<file path="src/rtl/transport_snd_if.sv">
// Session/network-side signal bundle for the transmit transport stage.
interface transport_snd_if;
    logic        ctrl_valid;
    logic [1:0]  ctrl_cmd;
    logic [7:0]  ctrl_phone;
    logic [15:0] ctrl_data;
    logic        ctrl_ready;
    logic        audio_valid;
    logic [7:0]  audio_phone;
    logic [15:0] audio_sample;
    logic        audio_ready;
    logic        net_ready;
    logic        send_signal;
    logic [7:0]  packet_out;
    logic        busy;

    // Upstream session + downstream network view (drives requests, consumes bytes).
    modport master (
        output ctrl_valid, ctrl_cmd, ctrl_phone, ctrl_data,
        output audio_valid, audio_phone, audio_sample,
        output net_ready,
        input  ctrl_ready, audio_ready, send_signal, packet_out, busy
    );

    // Transport stage view.
    modport slave (
        input  ctrl_valid, ctrl_cmd, ctrl_phone, ctrl_data,
        input  audio_valid, audio_phone, audio_sample,
        input  net_ready,
        output ctrl_ready, audio_ready, send_signal, packet_out, busy
    );
endinterface

</file>
<file path="src/rtl/transport_snd.sv">
// Transmit transport stage: frames control commands and batched audio samples
// into fixed-size byte packets and streams them under a ready handshake.
module transport_snd #(
    parameter int unsigned PACKET_BYTES = 16,
    parameter logic [7:0]  HDR_CTRL     = 8'h40,
    parameter logic [7:0]  HDR_AUDIO    = 8'h80
) (
    input  logic             clk,
    input  logic             reset,
    transport_snd_if.slave   bus
);

    localparam int unsigned AUDIO_SAMPLES = (PACKET_BYTES - 2) / 2;
    localparam int unsigned IDX_W         = $clog2(PACKET_BYTES);
    localparam int unsigned CNT_W         = $clog2(AUDIO_SAMPLES + 1);
    localparam int unsigned SEL_W         = (AUDIO_SAMPLES > 1) ? $clog2(AUDIO_SAMPLES) : 1;
    localparam logic [IDX_W-1:0] LAST_IDX = IDX_W'(PACKET_BYTES - 1);
    localparam logic [CNT_W-1:0] FULL_CNT = CNT_W'(AUDIO_SAMPLES);

    typedef enum logic [0:0] {
        IDLE = 1'b0,
        SEND = 1'b1
    } state_e;

    state_e                           state_q, state_d;
    logic                             is_audio_q, is_audio_d;
    logic [IDX_W-1:0]                 idx_q, idx_d;
    logic [1:0]                       cmd_q, cmd_d;
    logic [7:0]                       cphone_q, cphone_d;
    logic [15:0]                      cdata_q, cdata_d;
    logic [7:0]                       aphone_q, aphone_d;
    logic [AUDIO_SAMPLES-1:0][15:0]   samples_q, samples_d;
    logic [CNT_W-1:0]                 cnt_q, cnt_d;
    logic                             send_q, send_d;
    logic                             busy_q, busy_d;
    logic [7:0]                       pkt_q, pkt_d;

    logic                             ctrl_acc;
    logic                             audio_acc;
    logic                             xfer;
    logic [IDX_W-1:0]                 off;
    logic [SEL_W-1:0]                 sel;
    logic [15:0]                      word;

    // Ready flags are decoded straight from state so the session sees them in the same cycle.
    assign bus.ctrl_ready  = (state_q == IDLE);
    assign bus.audio_ready = (cnt_q < FULL_CNT);
    assign bus.send_signal = send_q;
    assign bus.busy        = busy_q;
    assign bus.packet_out  = pkt_q;

    // State register and latched payloads.
    always_ff @(posedge clk) begin
        if (reset) begin
            state_q    <= IDLE;
            is_audio_q <= 1'b0;
            idx_q      <= '0;
            cmd_q      <= '0;
            cphone_q   <= '0;
            cdata_q    <= '0;
            aphone_q   <= '0;
            samples_q  <= '0;
            cnt_q      <= '0;
            send_q     <= 1'b0;
            busy_q     <= 1'b0;
            pkt_q      <= 8'h00;
        end else begin
            state_q    <= state_d;
            is_audio_q <= is_audio_d;
            idx_q      <= idx_d;
            cmd_q      <= cmd_d;
            cphone_q   <= cphone_d;
            cdata_q    <= cdata_d;
            aphone_q   <= aphone_d;
            samples_q  <= samples_d;
            cnt_q      <= cnt_d;
            send_q     <= send_d;
            busy_q     <= busy_d;
            pkt_q      <= pkt_d;
        end
    end

    // Next-state: audio accumulation, control/audio launch and byte advance.
    always_comb begin
        state_d    = state_q;
        is_audio_d = is_audio_q;
        idx_d      = idx_q;
        cmd_d      = cmd_q;
        cphone_d   = cphone_q;
        cdata_d    = cdata_q;
        aphone_d   = aphone_q;
        samples_d  = samples_q;
        cnt_d      = cnt_q;

        ctrl_acc  = bus.ctrl_valid && (state_q == IDLE);
        audio_acc = bus.audio_valid && (cnt_q < FULL_CNT);
        xfer      = send_q && bus.net_ready;

        // Audio slots fill independently of transmission; phone comes from the first sample only.
        if (audio_acc) begin
            samples_d[SEL_W'(cnt_q)] = bus.audio_sample;
            if (cnt_q == '0) begin
                aphone_d = bus.audio_phone;
            end
            cnt_d = cnt_q + CNT_W'(1);
        end

        case (state_q)
            IDLE: begin
                if (ctrl_acc) begin
                    cmd_d      = bus.ctrl_cmd;
                    cphone_d   = bus.ctrl_phone;
                    cdata_d    = bus.ctrl_data;
                    state_d    = SEND;
                    is_audio_d = 1'b0;
                    idx_d      = '0;
                end else if (cnt_q == FULL_CNT) begin
                    state_d    = SEND;
                    is_audio_d = 1'b1;
                    idx_d      = '0;
                end
            end
            SEND: begin
                if (xfer) begin
                    if (idx_q == LAST_IDX) begin
                        state_d = IDLE;
                        idx_d   = '0;
                        // The buffer is free again only once its packet has fully left.
                        if (is_audio_q) begin
                            cnt_d = '0;
                        end
                    end else begin
                        idx_d = idx_q + IDX_W'(1);
                    end
                end
            end
        endcase

        send_d = (state_d == SEND);
        busy_d = (state_d == SEND);
    end

    // Byte map for the next cycle's packet_out, driven from next-state index and payloads.
    always_comb begin
        off   = idx_d - IDX_W'(2);
        sel   = SEL_W'(off >> 1);
        word  = (32'(sel) < AUDIO_SAMPLES) ? samples_d[sel] : 16'h0000;
        pkt_d = 8'h00;
        if (state_d == SEND) begin
            if (idx_d == '0) begin
                pkt_d = is_audio_d ? HDR_AUDIO : HDR_CTRL;
            end else if (idx_d == IDX_W'(1)) begin
                pkt_d = is_audio_d ? aphone_d : cphone_d;
            end else if (is_audio_d) begin
                pkt_d = off[0] ? word[7:0] : word[15:8];
            end else if (idx_d == IDX_W'(2)) begin
                pkt_d = {6'b000000, cmd_d};
            end else if (idx_d == IDX_W'(3)) begin
                pkt_d = cdata_d[15:8];
            end else if (idx_d == IDX_W'(4)) begin
                pkt_d = cdata_d[7:0];
            end
        end
    end

endmodule
</file>
<file path="src/flat_wrapper.sv">
// flat-port wrapper written by rule: the top's interface ports become plain ports
module transport_snd_flat 
#(
    parameter int unsigned PACKET_BYTES = 16,
    parameter logic [7:0]  HDR_CTRL     = 8'h40,
    parameter logic [7:0]  HDR_AUDIO    = 8'h80
)
  (clk, reset, bus_ctrl_valid, bus_ctrl_cmd, bus_ctrl_phone, bus_ctrl_data, bus_audio_valid, bus_audio_phone, bus_audio_sample, bus_net_ready, bus_ctrl_ready, bus_audio_ready, bus_send_signal, bus_packet_out, bus_busy);
  transport_snd_if bus_i ();
  input  logic clk;
  input  logic reset;
  input wire logic [$bits(bus_i.ctrl_valid)-1:0] bus_ctrl_valid;
  input wire logic [$bits(bus_i.ctrl_cmd)-1:0] bus_ctrl_cmd;
  input wire logic [$bits(bus_i.ctrl_phone)-1:0] bus_ctrl_phone;
  input wire logic [$bits(bus_i.ctrl_data)-1:0] bus_ctrl_data;
  input wire logic [$bits(bus_i.audio_valid)-1:0] bus_audio_valid;
  input wire logic [$bits(bus_i.audio_phone)-1:0] bus_audio_phone;
  input wire logic [$bits(bus_i.audio_sample)-1:0] bus_audio_sample;
  input wire logic [$bits(bus_i.net_ready)-1:0] bus_net_ready;
  output wire logic [$bits(bus_i.ctrl_ready)-1:0] bus_ctrl_ready;
  output wire logic [$bits(bus_i.audio_ready)-1:0] bus_audio_ready;
  output wire logic [$bits(bus_i.send_signal)-1:0] bus_send_signal;
  output wire logic [$bits(bus_i.packet_out)-1:0] bus_packet_out;
  output wire logic [$bits(bus_i.busy)-1:0] bus_busy;
  assign bus_i.ctrl_valid = bus_ctrl_valid;
  assign bus_i.ctrl_cmd = bus_ctrl_cmd;
  assign bus_i.ctrl_phone = bus_ctrl_phone;
  assign bus_i.ctrl_data = bus_ctrl_data;
  assign bus_i.audio_valid = bus_audio_valid;
  assign bus_i.audio_phone = bus_audio_phone;
  assign bus_i.audio_sample = bus_audio_sample;
  assign bus_i.net_ready = bus_net_ready;
  assign bus_ctrl_ready = bus_i.ctrl_ready;
  assign bus_audio_ready = bus_i.audio_ready;
  assign bus_send_signal = bus_i.send_signal;
  assign bus_packet_out = bus_i.packet_out;
  assign bus_busy = bus_i.busy;
  transport_snd #(.PACKET_BYTES(PACKET_BYTES), .HDR_CTRL(HDR_CTRL), .HDR_AUDIO(HDR_AUDIO)) u_core (.clk(clk), .reset(reset), .bus(bus_i));
endmodule
</file>
<file path="config.mk">
export PLATFORM = ihp-sg13g2
export DESIGN_NAME = transport_snd_flat
export DESIGN_NICKNAME = d
export VERILOG_FILES = /design/src/rtl/transport_snd_if.sv /design/src/rtl/transport_snd.sv /design/src/flat_wrapper.sv
export SDC_FILE = /design/constraint.sdc
export NUM_CORES = 1
export LEC_CHECK = 0
export CORE_MARGIN = 22
export CORE_UTILIZATION = 56
export CTS_BUF_LIST = sg13g2_buf_16
export DETAILED_ROUTE_END_ITERATION = 8
export DONT_BUFFER_PORTS = 1
export GPL_TIMING_DRIVEN = 0
export PLACE_DENSITY = 0.89
export SLEW_MARGIN = 20
export SYNTH_ARGS = -nofsm -noshare
export SYNTH_HDL_FRONTEND = slang
export SYNTH_SLANG_ARGS = --single-unit
</file>
<file path="constraint.sdc">
create_clock -name clk -period 1.4 [get_ports clk]
set_clock_uncertainty 0.05 [all_clocks]
set_input_delay 0.21 -clock clk [delete_from_list [all_inputs] [get_ports clk]]
set_output_delay 0.21 -clock clk [all_outputs]
set_load 0.1 [all_outputs]
</file>
==> flow_summary.json, run 1 <==
{
  "overflow": 0,
  "synth_flop_cell": "dfrbpq_1",
  "crit_type": "flip-flop to flip-flop",
  "die_w_um": 209,
  "end_kind": "flip-flop",
  "crit_chain": "buf_8 -> buf_16 -> nand3_1 -> buf_2 -> o21ai_1 -> o21ai_1 -> buf_4 -> buf_8 -> buf_16 -> buf_8 -> a22oi_1 -> a22oi_1 -> o21ai_1 -> o21ai_1",
  "avgSynthCellArea_um2": 19.4,
  "synth-simple-area-share_pct": 15.2,
  "synth_cells": 783,
  "switching_power_mw": 2.79,
  "grt_pass1_wl_mm": 68.3,
  "pwr-share-comb_pct": 7.6,
  "crit_end": "u_core.bus.packet_out[7]",
  "startpoint_type": "flip-flop",
  "synth_most_common_cell": "dfrbpq_1",
  "route.detailed.drc": 0,
  "clkTransAtPathRegs_ns": 0.02,
  "path_buf_inv": 7,
  "nWellTaps": 0,
  "clockBufferDepth": 3,
  "p_seq_share_pct": 44.1,
  "power_mw": 14.8,
  "root_buffer": "buf_16",
  "num_vias": 8947,
  "drive_gt1_share_pct": 20.0,
  "tightest_slew_ns": 0.444,
  "std_cell_rows": 43,
  "fp.dieArea_um2": 43500,
  "fin_util_pct": 79.3,
  "vias_per_cell": 7.89,
  "fanout_violations": 1,
  "port_buffers": 0,
  "outcome": "finished, violations left",
  "setup_viol": 61,
  "area_delta_synth_final_pct": 39.6,
  "dp_cells": 994,
  "peakVddDrop_mv": 9.02,
  "top_usage_layer": "Metal2",
  "final.setup.tns_ns": -11.94,
  "rsz0062_at_grt": "true",
  "clock_latency_ns": 0.30,
  "grt_util_metal3_pct": 19.5,
  "power_density_nw_per_um2": 701,
  "fmax_ghz": 0.421,
  "drtIter0Drc": 1406,
  "use_metal2_pct": 37.3,
  "worst_slack_ns": -0.974,
  "fin_crit_ns": 2.37,
  "io-pin-count": 67,
  "yosys-top-cells-area": "dfrbpq_1 (53%), mux2_1 (17%), nor2b_1 (8.6%), a22oi_1 (3.6%), buf_1 (2.2%)",
  "synth_cell_type_count": 34,
  "drv_slew": 0,
  "synth_common_cells": "dfrbpq_1 (163), mux2_1 (144), nor2b_1 (143)",
  "rrSetupSlack_ns": -0.97,
  "dp_hpwl_mm": 27.0,
  "use_metal4_pct": 4.94,
  "nets": 1187,
  "synth_area_um2": 15200,
  "wire_per_inst_um": 50.0,
  "synth_comb_area_leader": "multiplexers",
  "crit_path_frequent_cell": "o21ai_1",
  "diodes": 0,
  "p_clk_share_pct": 48.3,
  "intPower_mw": 12.1,
  "rr_worst_depth": 14,
  "r2r-start": "u_core.state_q",
  "cts_tree": "done",
  "yosysWarningCount": 1,
  "critical_path.startpoint": "u_core.state_q",
  "ys_seq_area_share_pct": 52.7,
  "clkSinkCount": 163,
  "worstPathArrival_ns": 2.48,
  "grt_max_degree": 17,
  "violations": "fanout limit, setup timing",
  "critPathRequiredTime_ns": 1.50,
  "rr_endpoint": "u_core.bus.packet_out[7]",
  "timing.final.crit_share_pct": 170,
  "cpPeakStageDelay_ns": 0.34,
  "crit_family": "compound AO/OA/AOI/OAI gates",
  "leakage_nw": 591,
  "cts_buffers": 49,
  "yosys.area.top_type_share_pct": 52.7,
  "yosys.area.top_type": "dfrbpq_1",
  "htree_levels": 5,
  "hold_viol_final": 0,
  "synth_compound_gate_area_share_pct": 9.01,
  "relSlewSlack_pct": 82.3,
  "drtPass1Iterations": 5,
  "coreArea_um2": 26700,
  "slowest_stage": "dfrbpq_2",
  "synth_xor_area_share_pct": 0.287,
  "place.gp.congestion": 0.474,
  "drt-total-wl_mm": 56.6,
  "min_path_type": "input pin to flip-flop",
  "die_y_um": 209,
  "synth-seq-cells": 163,
  "stdcell_count": 1134,
  "drtAntennaViolNets": 0,
  "path_max_fanout": 5,
  "synthMuxAreaShare_pct": 17.2,
  "grt_pass1_vias": 7909,
  "start_util_pct": 56.8,
  "track_usage_pct": 14.8,
  "switching_share_pct": 18.8,
  "drv_cap": 0,
  "antenna_found_initial": 0,
  "cp.depth": 14
}
-- timing repair --
item | CTS | global route
setup buffers | 48 | 45
endpoints found under the setup margin | 106 | 96
hold endpoints to repair | 7 | 0
resized for setup | 129 | 80
hold buffers | 5 | 0
pin swaps | 43 | 48
-- stage by stage --
stage          hold slack [ns]  area [µm²]  setup WS, ns
2_1_floorplan            0.227       16400        -0.196
3_3_place_gp             0.237       16400        -0.651
3_5_place_dp             0.249       16800         -1.12
4_1_cts                 0.0557       20400        -0.557
5_1_grt                 0.0578       21200        -0.992
6_report                0.0896       21200        -0.974
-- power by group through the flow --
stage | logic [mW] | registers, mW | clock network (mW)
CTS | 0.884 | 6.54 | 6.92
finish | 1.12 | 6.55 | 7.17
global route | 1.14 | 6.55 | 7.29
detailed placement | 0.725 | 6.58 | 0
global placement | 0.679 | 6.57 | 0
floorplan | 0.537 | 6.57 | 0
-- worst min path at each step --
stage / startpoint / end / slack [ns] / cells after the start
2_1_floorplan: u_core.cdata_q[8] / u_core.cdata_q[8] / 0.23 / 2
4_1_cts: bus_audio_valid / u_core.cnt_q[0] / 0.06 / 3
5_1_grt: bus_audio_valid / u_core.cnt_q[0] / 0.06 / 3
6_report: bus_ctrl_phone[3] / u_core.cphone_q[3] / 0.09 / 2
3_3_place_gp: u_core.cdata_q[9] / u_core.cdata_q[9] / 0.24 / 2
3_5_place_dp: u_core.cphone_q[6] / u_core.cphone_q[6] / 0.25 / 2
-- kinds of logic (layout without fill, tap and decap cells) --
family                 after synthesis  after routing
AO/OA/AOI/OAI                      125            125
other                                1            163
XOR/XNOR                             3              3
flip-flops                         163            163
multiplexers                       144            144
buffers and inverters               92            281
AND/OR/NAND/NOR                    255            255
-- cells in the final DEF (no fill, tap or decap), drive strengths merged --
| cell type | n |
|---|---|
| dlygate4sd3 | 5 |
| o21ai | 19 |
| nor3 | 12 |
| xnor2 | 3 |
| mux2 | 144 |
| nand2b | 3 |
| buf | 265 |
| dfrbpq | 163 |
| inv | 11 |
| a21oi | 33 |
| and3 | 6 |
| or3 | 1 |
| nor2b | 144 |
| nand4 | 5 |
| nand2 | 34 |
| a221oi | 21 |
| a22oi | 50 |
| tiehi | 163 |
| nand3 | 18 |
| and2 | 9 |
| nor2 | 17 |
| nand3b | 2 |
| or2 | 1 |
| nor4 | 3 |
| a21o | 2 |
-- area by class of cell --
| class | instances | area (µm²) |
|---|---|---|
| Sequential cell | 163 | 7990 |
| Multi-Input combinational cell | 527 | 6560 |
| Fill cell | 777 | 5510 |
| Clock buffer | 49 | 2220 |
| Timing Repair Buffer | 142 | 1980 |
| Tie cell | 163 | 1180 |
| Buffer | 79 | 1130 |
| Inverter | 7 | 79.8 |
| Clock inverter | 4 | 21.8 |
-- sequential cells by signal (all words and copies together) (netlist names) --
name / cells
u_core.state_q: 1
u_core.cmd_q: 2
u_core.is_audio_q: 1
u_core.cdata_q: 16
u_core.bus.packet_out: 8
u_core.aphone_q: 8
u_core.cphone_q: 8
u_core.samples_q: 112
u_core.cnt_q: 3
u_core.idx_q: 4
-- routing by layer --
layer / wire [µm] / share of wire [%]
Metal2: 23900 / 42
Metal3: 20100 / 35
Metal4: 11800 / 21
Metal5: 861 / 1.5
Power figures use the tool's default switching activity.
==> inputs of run 2 (changes only) <==
--- a/config.mk
+++ b/config.mk
@@ -7,10 +7,10 @@
 export LEC_CHECK = 0
 export CORE_MARGIN = 22
-export CORE_UTILIZATION = 56
+export CORE_UTILIZATION = 50
 export CTS_BUF_LIST = sg13g2_buf_16
 export DETAILED_ROUTE_END_ITERATION = 8
 export DONT_BUFFER_PORTS = 1
 export GPL_TIMING_DRIVEN = 0
-export PLACE_DENSITY = 0.89
+export PLACE_DENSITY = 0.81
 export SLEW_MARGIN = 20
 export SYNTH_ARGS = -nofsm -noshare
--- a/constraint.sdc
+++ b/constraint.sdc
@@ -3,3 +3,3 @@
 set_input_delay 0.21 -clock clk [delete_from_list [all_inputs] [get_ports clk]]
 set_output_delay 0.21 -clock clk [all_outputs]
-set_load 0.1 [all_outputs]
+set_load 0.02 [all_outputs]
==> run 2 against run 1 <==
  * The run still ends with fanout limit, setup timing unresolved
  * Register-to-register slack better by 0.52 ns
  * Utilization is 11 points lower
  * Cell area is 5.2% lower
  * Critical endpoint is now u_core.bus.packet_out[2]
  * Largest cell class unchanged
  * Highest routed layer unchanged
==> flow_summary.json, run 2 (synthesis results as in run 1) <==
{
  "outcome": "finished, violations left",
  "violations": "fanout limit, setup timing",
  "peakVddDrop_mv": 23.2,
  "drt-total-wl_mm": 39.2,
  "grt_pass1_wl_mm": 56.5,
  "area_delta_synth_final_pct": 32.4,
  "p_clk_share_pct": 48.7,
  "min_path_type": "input pin to flip-flop",
  "nWellTaps": 0,
  "fin_util_pct": 67.9,
  "drtAntennaViolNets": 0,
  "drv_cap": 0,
  "pwr-share-comb_pct": 5.9,
  "start_util_pct": 51.3,
  "worstPathArrival_ns": 1.97,
  "place.gp.congestion": 0.515,
  "power_density_nw_per_um2": 715,
  "critPathRequiredTime_ns": 1.51,
  "io-pin-count": 67,
  "largest_register_ff_count": 112,
  "num_vias": 7066,
  "clock_latency_ns": 0.29,
  "leakage_nw": 780,
  "tightest_slew_ns": 0.338,
  "p_seq_share_pct": 45.4,
  "drv_slew": 0,
  "grt_max_degree": 17,
  "clkTransAtPathRegs_ns": 0.02,
  "track_usage_pct": 10.8,
  "nets": 1135,
  "drtIter0Drc": 537,
  "diodes": 0,
  "regMostFlops": "u_core.samples_q",
  "top_regs": "u_core.samples_q x112, u_core.cdata_q x16",
  "layout_commonest_cell": "tiehi",
  "setup_viol": 8,
  "fp.dieArea_um2": 47600,
  "port_buffers": 0,
  "dp_hpwl_mm": 26.8,
  "fanout_violations": 1,
  "drive_gt1_share_pct": 15.4,
  "rrSetupSlack_ns": -0.46,
  "grt_pass1_vias": 7058,
  "wire_per_inst_um": 36.2,
  "end_kind": "flip-flop",
  "overflow": 0,
  "antenna_found_initial": 0,
  "coreArea_um2": 29600,
  "final.setup.tns_ns": -3.36,
  "std_cell_rows": 45,
  "vias_per_cell": 6.53,
  "route.detailed.drc": 0,
  "crit_type": "flip-flop to flip-flop",
  "switching_power_mw": 2.41,
  "clkSinkCount": 163,
  "die_w_um": 218,
  "fill_cells": 1238,
  "relSlewSlack_pct": 86.5,
  "worst_slack_ns": -0.458,
  "switching_share_pct": 16.8,
  "htree_levels": 5,
  "root_buffer": "buf_16",
  "intPower_mw": 11.9,
  "fmax_ghz": 0.538,
  "fin_crit_ns": 1.86,
  "drtPass1Iterations": 5,
  "cts_tree": "done",
  "clockBufferDepth": 3,
  "timing.final.crit_share_pct": 133,
  "place_ws_ns": -1.13,
  "die_y_um": 218,
  "hold_viol_final": 0,
  "rsz0062_at_grt": "true",
  "path_max_fanout": 7,
  "layout_common_cells": "tiehi (163), dfrbpq_1 (160), mux2_1 (144), nor2b_1 (142), buf_1 (86)",
  "startpoint_type": "flip-flop",
  "cts_buffers": 49
}
## run 2: final cells by class
class	count	area (µm²)	share of cell area, %
Inverter	7	47.2	0.235
Clock inverter	4	21.8	0.108
Buffer	78	936	4.66
Sequential cell	163	7990	39.8
Timing Repair Buffer	91	1240	6.20
Clock buffer	49	2220	11.1
Multi-Input combinational cell	527	6430	32.0
Tie cell	163	1180	5.89
## run 2: repair_timing
action	in CTS	in global routing
gates cloned	0	0
setup buffers	30	9
gates resized for setup	118	22
endpoints found under the setup margin	92	45
hold buffers	5	0
hold endpoints to repair	7	0
pin swaps	40	26
## run 2: stage by stage
step	hold slack [ns]	std cells	total power [mW]	instance area, µm²
after global placement	0.239	945	7.22	16400
final	0.0616	1082	14.4	20100
after floorplan	0.227	945	7.07	16400
after CTS	0.0298	1075	14.3	19900
after detailed placement	0.251	994	7.27	16700
after global routing	0.0306	1082	14.6	20100
## run 2: worst max-delay path, stage by stage, from the launching register on
cell and delay (ns):
dfrbpq_1 0.19, buf_8 0.09, and3_2 0.17, inv_4 0.07, a21oi_2 0.10, o21ai_1 0.10
buf_2 0.12, buf_8 0.09, buf_16 0.08, buf_1 0.09, a22oi_1 0.10, nand3_1 0.13
and2_1 0.12, a22oi_1 0.17, nor3_2 0.06
## run 2: final timing paths
| path | from | to | cells past startpoint |
|---|---|---|---|
| worst max-delay path | u_core.cnt_q[2] | u_core.bus.packet_out[2] | 14 |
| worst min-delay path | bus_audio_valid | u_core.cnt_q[0] | 3 |
| worst min register to register | u_core.cdata_q[9] | u_core.cdata_q[9] | 2 |
| worst max register to register | u_core.cnt_q[2] | u_core.bus.packet_out[2] | 14 |
## run 2: routing by layer
metal / wire [µm] / part of all wire, % / vias to the layer above / global-route usage (%)
Metal1: - / - / 3300 / -
Metal2: 19600 / 50 / 3392 / 27.2
Metal3: 16300 / 42 / 365 / 16.1
Metal4: 3170 / 8.1 / 9 / 1.24
Metal5: 56 / 0.14 / - / 0
## run 2: power by group through the flow
| stage | logic [mW] | registers [mW] | clock network [mW] |
|---|---|---|---|
| global route | 0.896 | 6.53 | 7.19 |
| floorplan | 0.522 | 6.55 | 0 |
| detailed placement | 0.714 | 6.56 | 0 |
| CTS | 0.793 | 6.52 | 6.95 |
| global placement | 0.668 | 6.55 | 0 |
| finish | 0.846 | 6.52 | 6.99 |
==> inputs of run 3 (changes only) <==
TNS_END_PERCENT = 50   (was default)
==> run 3 against run 2 <==
  * The flow still finishes with violations (fanout limit, setup timing)
  * Die area is the same
  * Clock-buffer cell count unchanged
  * Sequential share of layout area is 0.72 points lower
  * Clock power barely moved
  * Setup slack worse by 0.10 ns
  * Register-to-register slack lost 0.10 ns
  * Cell area is 1.8% higher
  * Sequential power about the same
  * Utilization rose by 1.2 points
  * Combinational power up 5.0%
  * Largest cell class unchanged
==> flow_summary.json, run 3 (synthesis results as in run 1) <==
{
  "nets": 1160,
  "rr_endpoint": "u_core.bus.packet_out[7]",
  "root_buffer": "buf_16",
  "tightest_slew_ns": 0.358,
  "clock_latency_ns": 0.29,
  "end_kind": "flip-flop",
  "std_cell_rows": 45,
  "port_buffers": 0,
  "num_vias": 7322,
  "top_regs": "u_core.samples_q x112, u_core.cdata_q x16",
  "timing.final.crit_share_pct": 140,
  "regArea_um2": 7990,
  "path_buf_inv": 5,
  "place_ws_ns": -1.07,
  "dp_hpwl_mm": 26.7,
  "outcome": "finished, violations left",
  "multi_input_area_um2": 6440,
  "diodes": 0,
  "nWellTaps": 0,
  "fmax_ghz": 0.511,
  "power_density_nw_per_um2": 703,
  "clockBufferDepth": 3,
  "layout_common_cells": "tiehi (163), dfrbpq_1 (161), mux2_1 (144), nor2b_1 (142), buf_1 (96)",
  "setup_viol": 9,
  "critPathRequiredTime_ns": 1.49,
  "die_y_um": 218,
  "stdcell_count": 1107,
  "vias_per_cell": 6.61,
  "regMostFlops": "u_core.samples_q",
  "relSlewSlack_pct": 85.7,
  "cpPeakStageDelay_ns": 0.20,
  "stdcell_area_um2": 20400,
  "worst_slack_ns": -0.559,
  "largest_register_ff_count": 112,
  "hp-start": "bus_audio_valid",
  "rr_worst_depth": 12,
  "holdPathStages": 3,
  "rrSetupSlack_ns": -0.56,
  "grt_pass1_vias": 7236,
  "grt_pass1_wl_mm": 57.6,
  "start_util_pct": 51.3,
  "r2r-start": "u_core.cnt_q[1]",
  "crit_path_frequent_cell": "o21ai_1",
  "drt-total-wl_mm": 40.9,
  "hold_viol_final": 0,
  "clkSinkCount": 163,
  "min_path_type": "input pin to flip-flop",
  "crit_family": "compound AO/OA/AOI/OAI gates",
  "overflow": 0,
  "clkTransAtPathRegs_ns": 0.02,
  "crit_type": "flip-flop to flip-flop",
  "track_usage_pct": 11.0,
  "antenna_found_initial": 0,
  "drive_gt1_share_pct": 16.1,
  "fill_cells": 1221,
  "place.gp.congestion": 0.516,
  "drtAntennaViolNets": 0,
  "area_delta_synth_final_pct": 34.8,
  "grt_max_degree": 17,
  "coreArea_um2": 29600,
  "wire_per_inst_um": 37.0,
  "use_metal2_pct": 27.1,
  "leakage_nw": 766,
  "rsz0062_at_grt": "true",
  "cts_buffers": 49,
  "fin_crit_ns": 1.96,
  "worstPathArrival_ns": 2.05,
  "route.detailed.drc": 0,
  "path_max_fanout": 7,
  "place_area_um2": 16700,
  "fp.dieArea_um2": 47600,
  "die_w_um": 218,
  "layout_commonest_cell": "tiehi",
  "top_usage_layer": "Metal2",
  "io-pin-count": 67,
  "cts_tree": "done",
  "crit_chain": "buf_8 -> and3_2 -> buf_1 -> o21ai_1 -> buf_2 -> buf_1 -> nand3_1 -> buf_8 -> a221oi_1 -> a22oi_1 -> o21ai_1 -> o21ai_1",
  "violations": "fanout limit, setup timing",
  "holdPathEnd": "u_core.cnt_q[0]",
  "drv_slew": 0,
  "htree_levels": 5,
  "startpoint_type": "flip-flop",
  "slowest_stage": "o21ai_1",
  "drtPass1Iterations": 4,
  "grt_util_metal3_pct": 16.6,
  "peakVddDrop_mv": 9.60,
  "drv_cap": 0,
  "use_metal4_pct": 1.52,
  "fanout_violations": 1,
  "drtIter0Drc": 695,
  "dp_cells": 994
}
==> run 3: cell type report <==
class	instances	share of cell area, %
clock inverter	4	0.107
timing repair buffer	114	7.51
multi-input combinational	527	31.5
sequential	163	39.1
tie	163	5.79
clock buffer	49	10.9
inverter	7	0.222
buffer	80	4.94
==> run 3: worst max-delay path by stage <==
stage	from	to	cells past startpoint
after floorplan	u_core.state_q	u_core.bus.packet_out[0]	11
after global placement	u_core.state_q	u_core.bus.packet_out[6]	9
after detailed placement	u_core.state_q	u_core.bus.packet_out[4]	13
after CTS	u_core.state_q	u_core.bus.packet_out[4]	11
after global routing	u_core.cnt_q[1]	u_core.bus.packet_out[4]	13
final	u_core.cnt_q[1]	u_core.bus.packet_out[7]	12
==> run 3: worst register-to-register path, delay by kind of cell, from the launching register on <==
kind	cells	stage delay (ns)
buf+inv	5	0.50
compound gates	5	0.84
simple gates	2	0.23
flops	1	0.18
==> run 3: routing by layer <==
layer	routed length, µm	vias up
Metal1	-	3345
Metal2	20000	3478
Metal3	16800	482
Metal4	3980	17
Metal5	156	-
==> run 3: through the flow <==
stage	TNS, ns	utilization [%]	total power, mW	hold WS, ns
final	-4.15	69.2	14.4	0.0640
after global routing	-4.93	69.2	14.6	0.0465
after global placement	-3.75	55.3	7.22	0.239
after CTS	-3.07	67.8	14.3	0.0428
after floorplan	-0.0691	-	7.07	0.227
after detailed placement	-26.89	56.5	7.27	0.251
==> run 3: repair_timing <==
item,in CTS,in global routing
endpoints found under the hold margin,7,0
gates resized for setup,122,36
setup endpoints to repair,93,84
setup buffers,42,18
hold buffers,5,0
pin swaps,47,30
==> run 3: power by group <==
| part | internal [mW] | switching (mW) |
|---|---|---|
| clock network | 5.07 | 1.89 |
| logic | 0.407 | 0.481 |
| registers | 6.49 | 0.0311 |
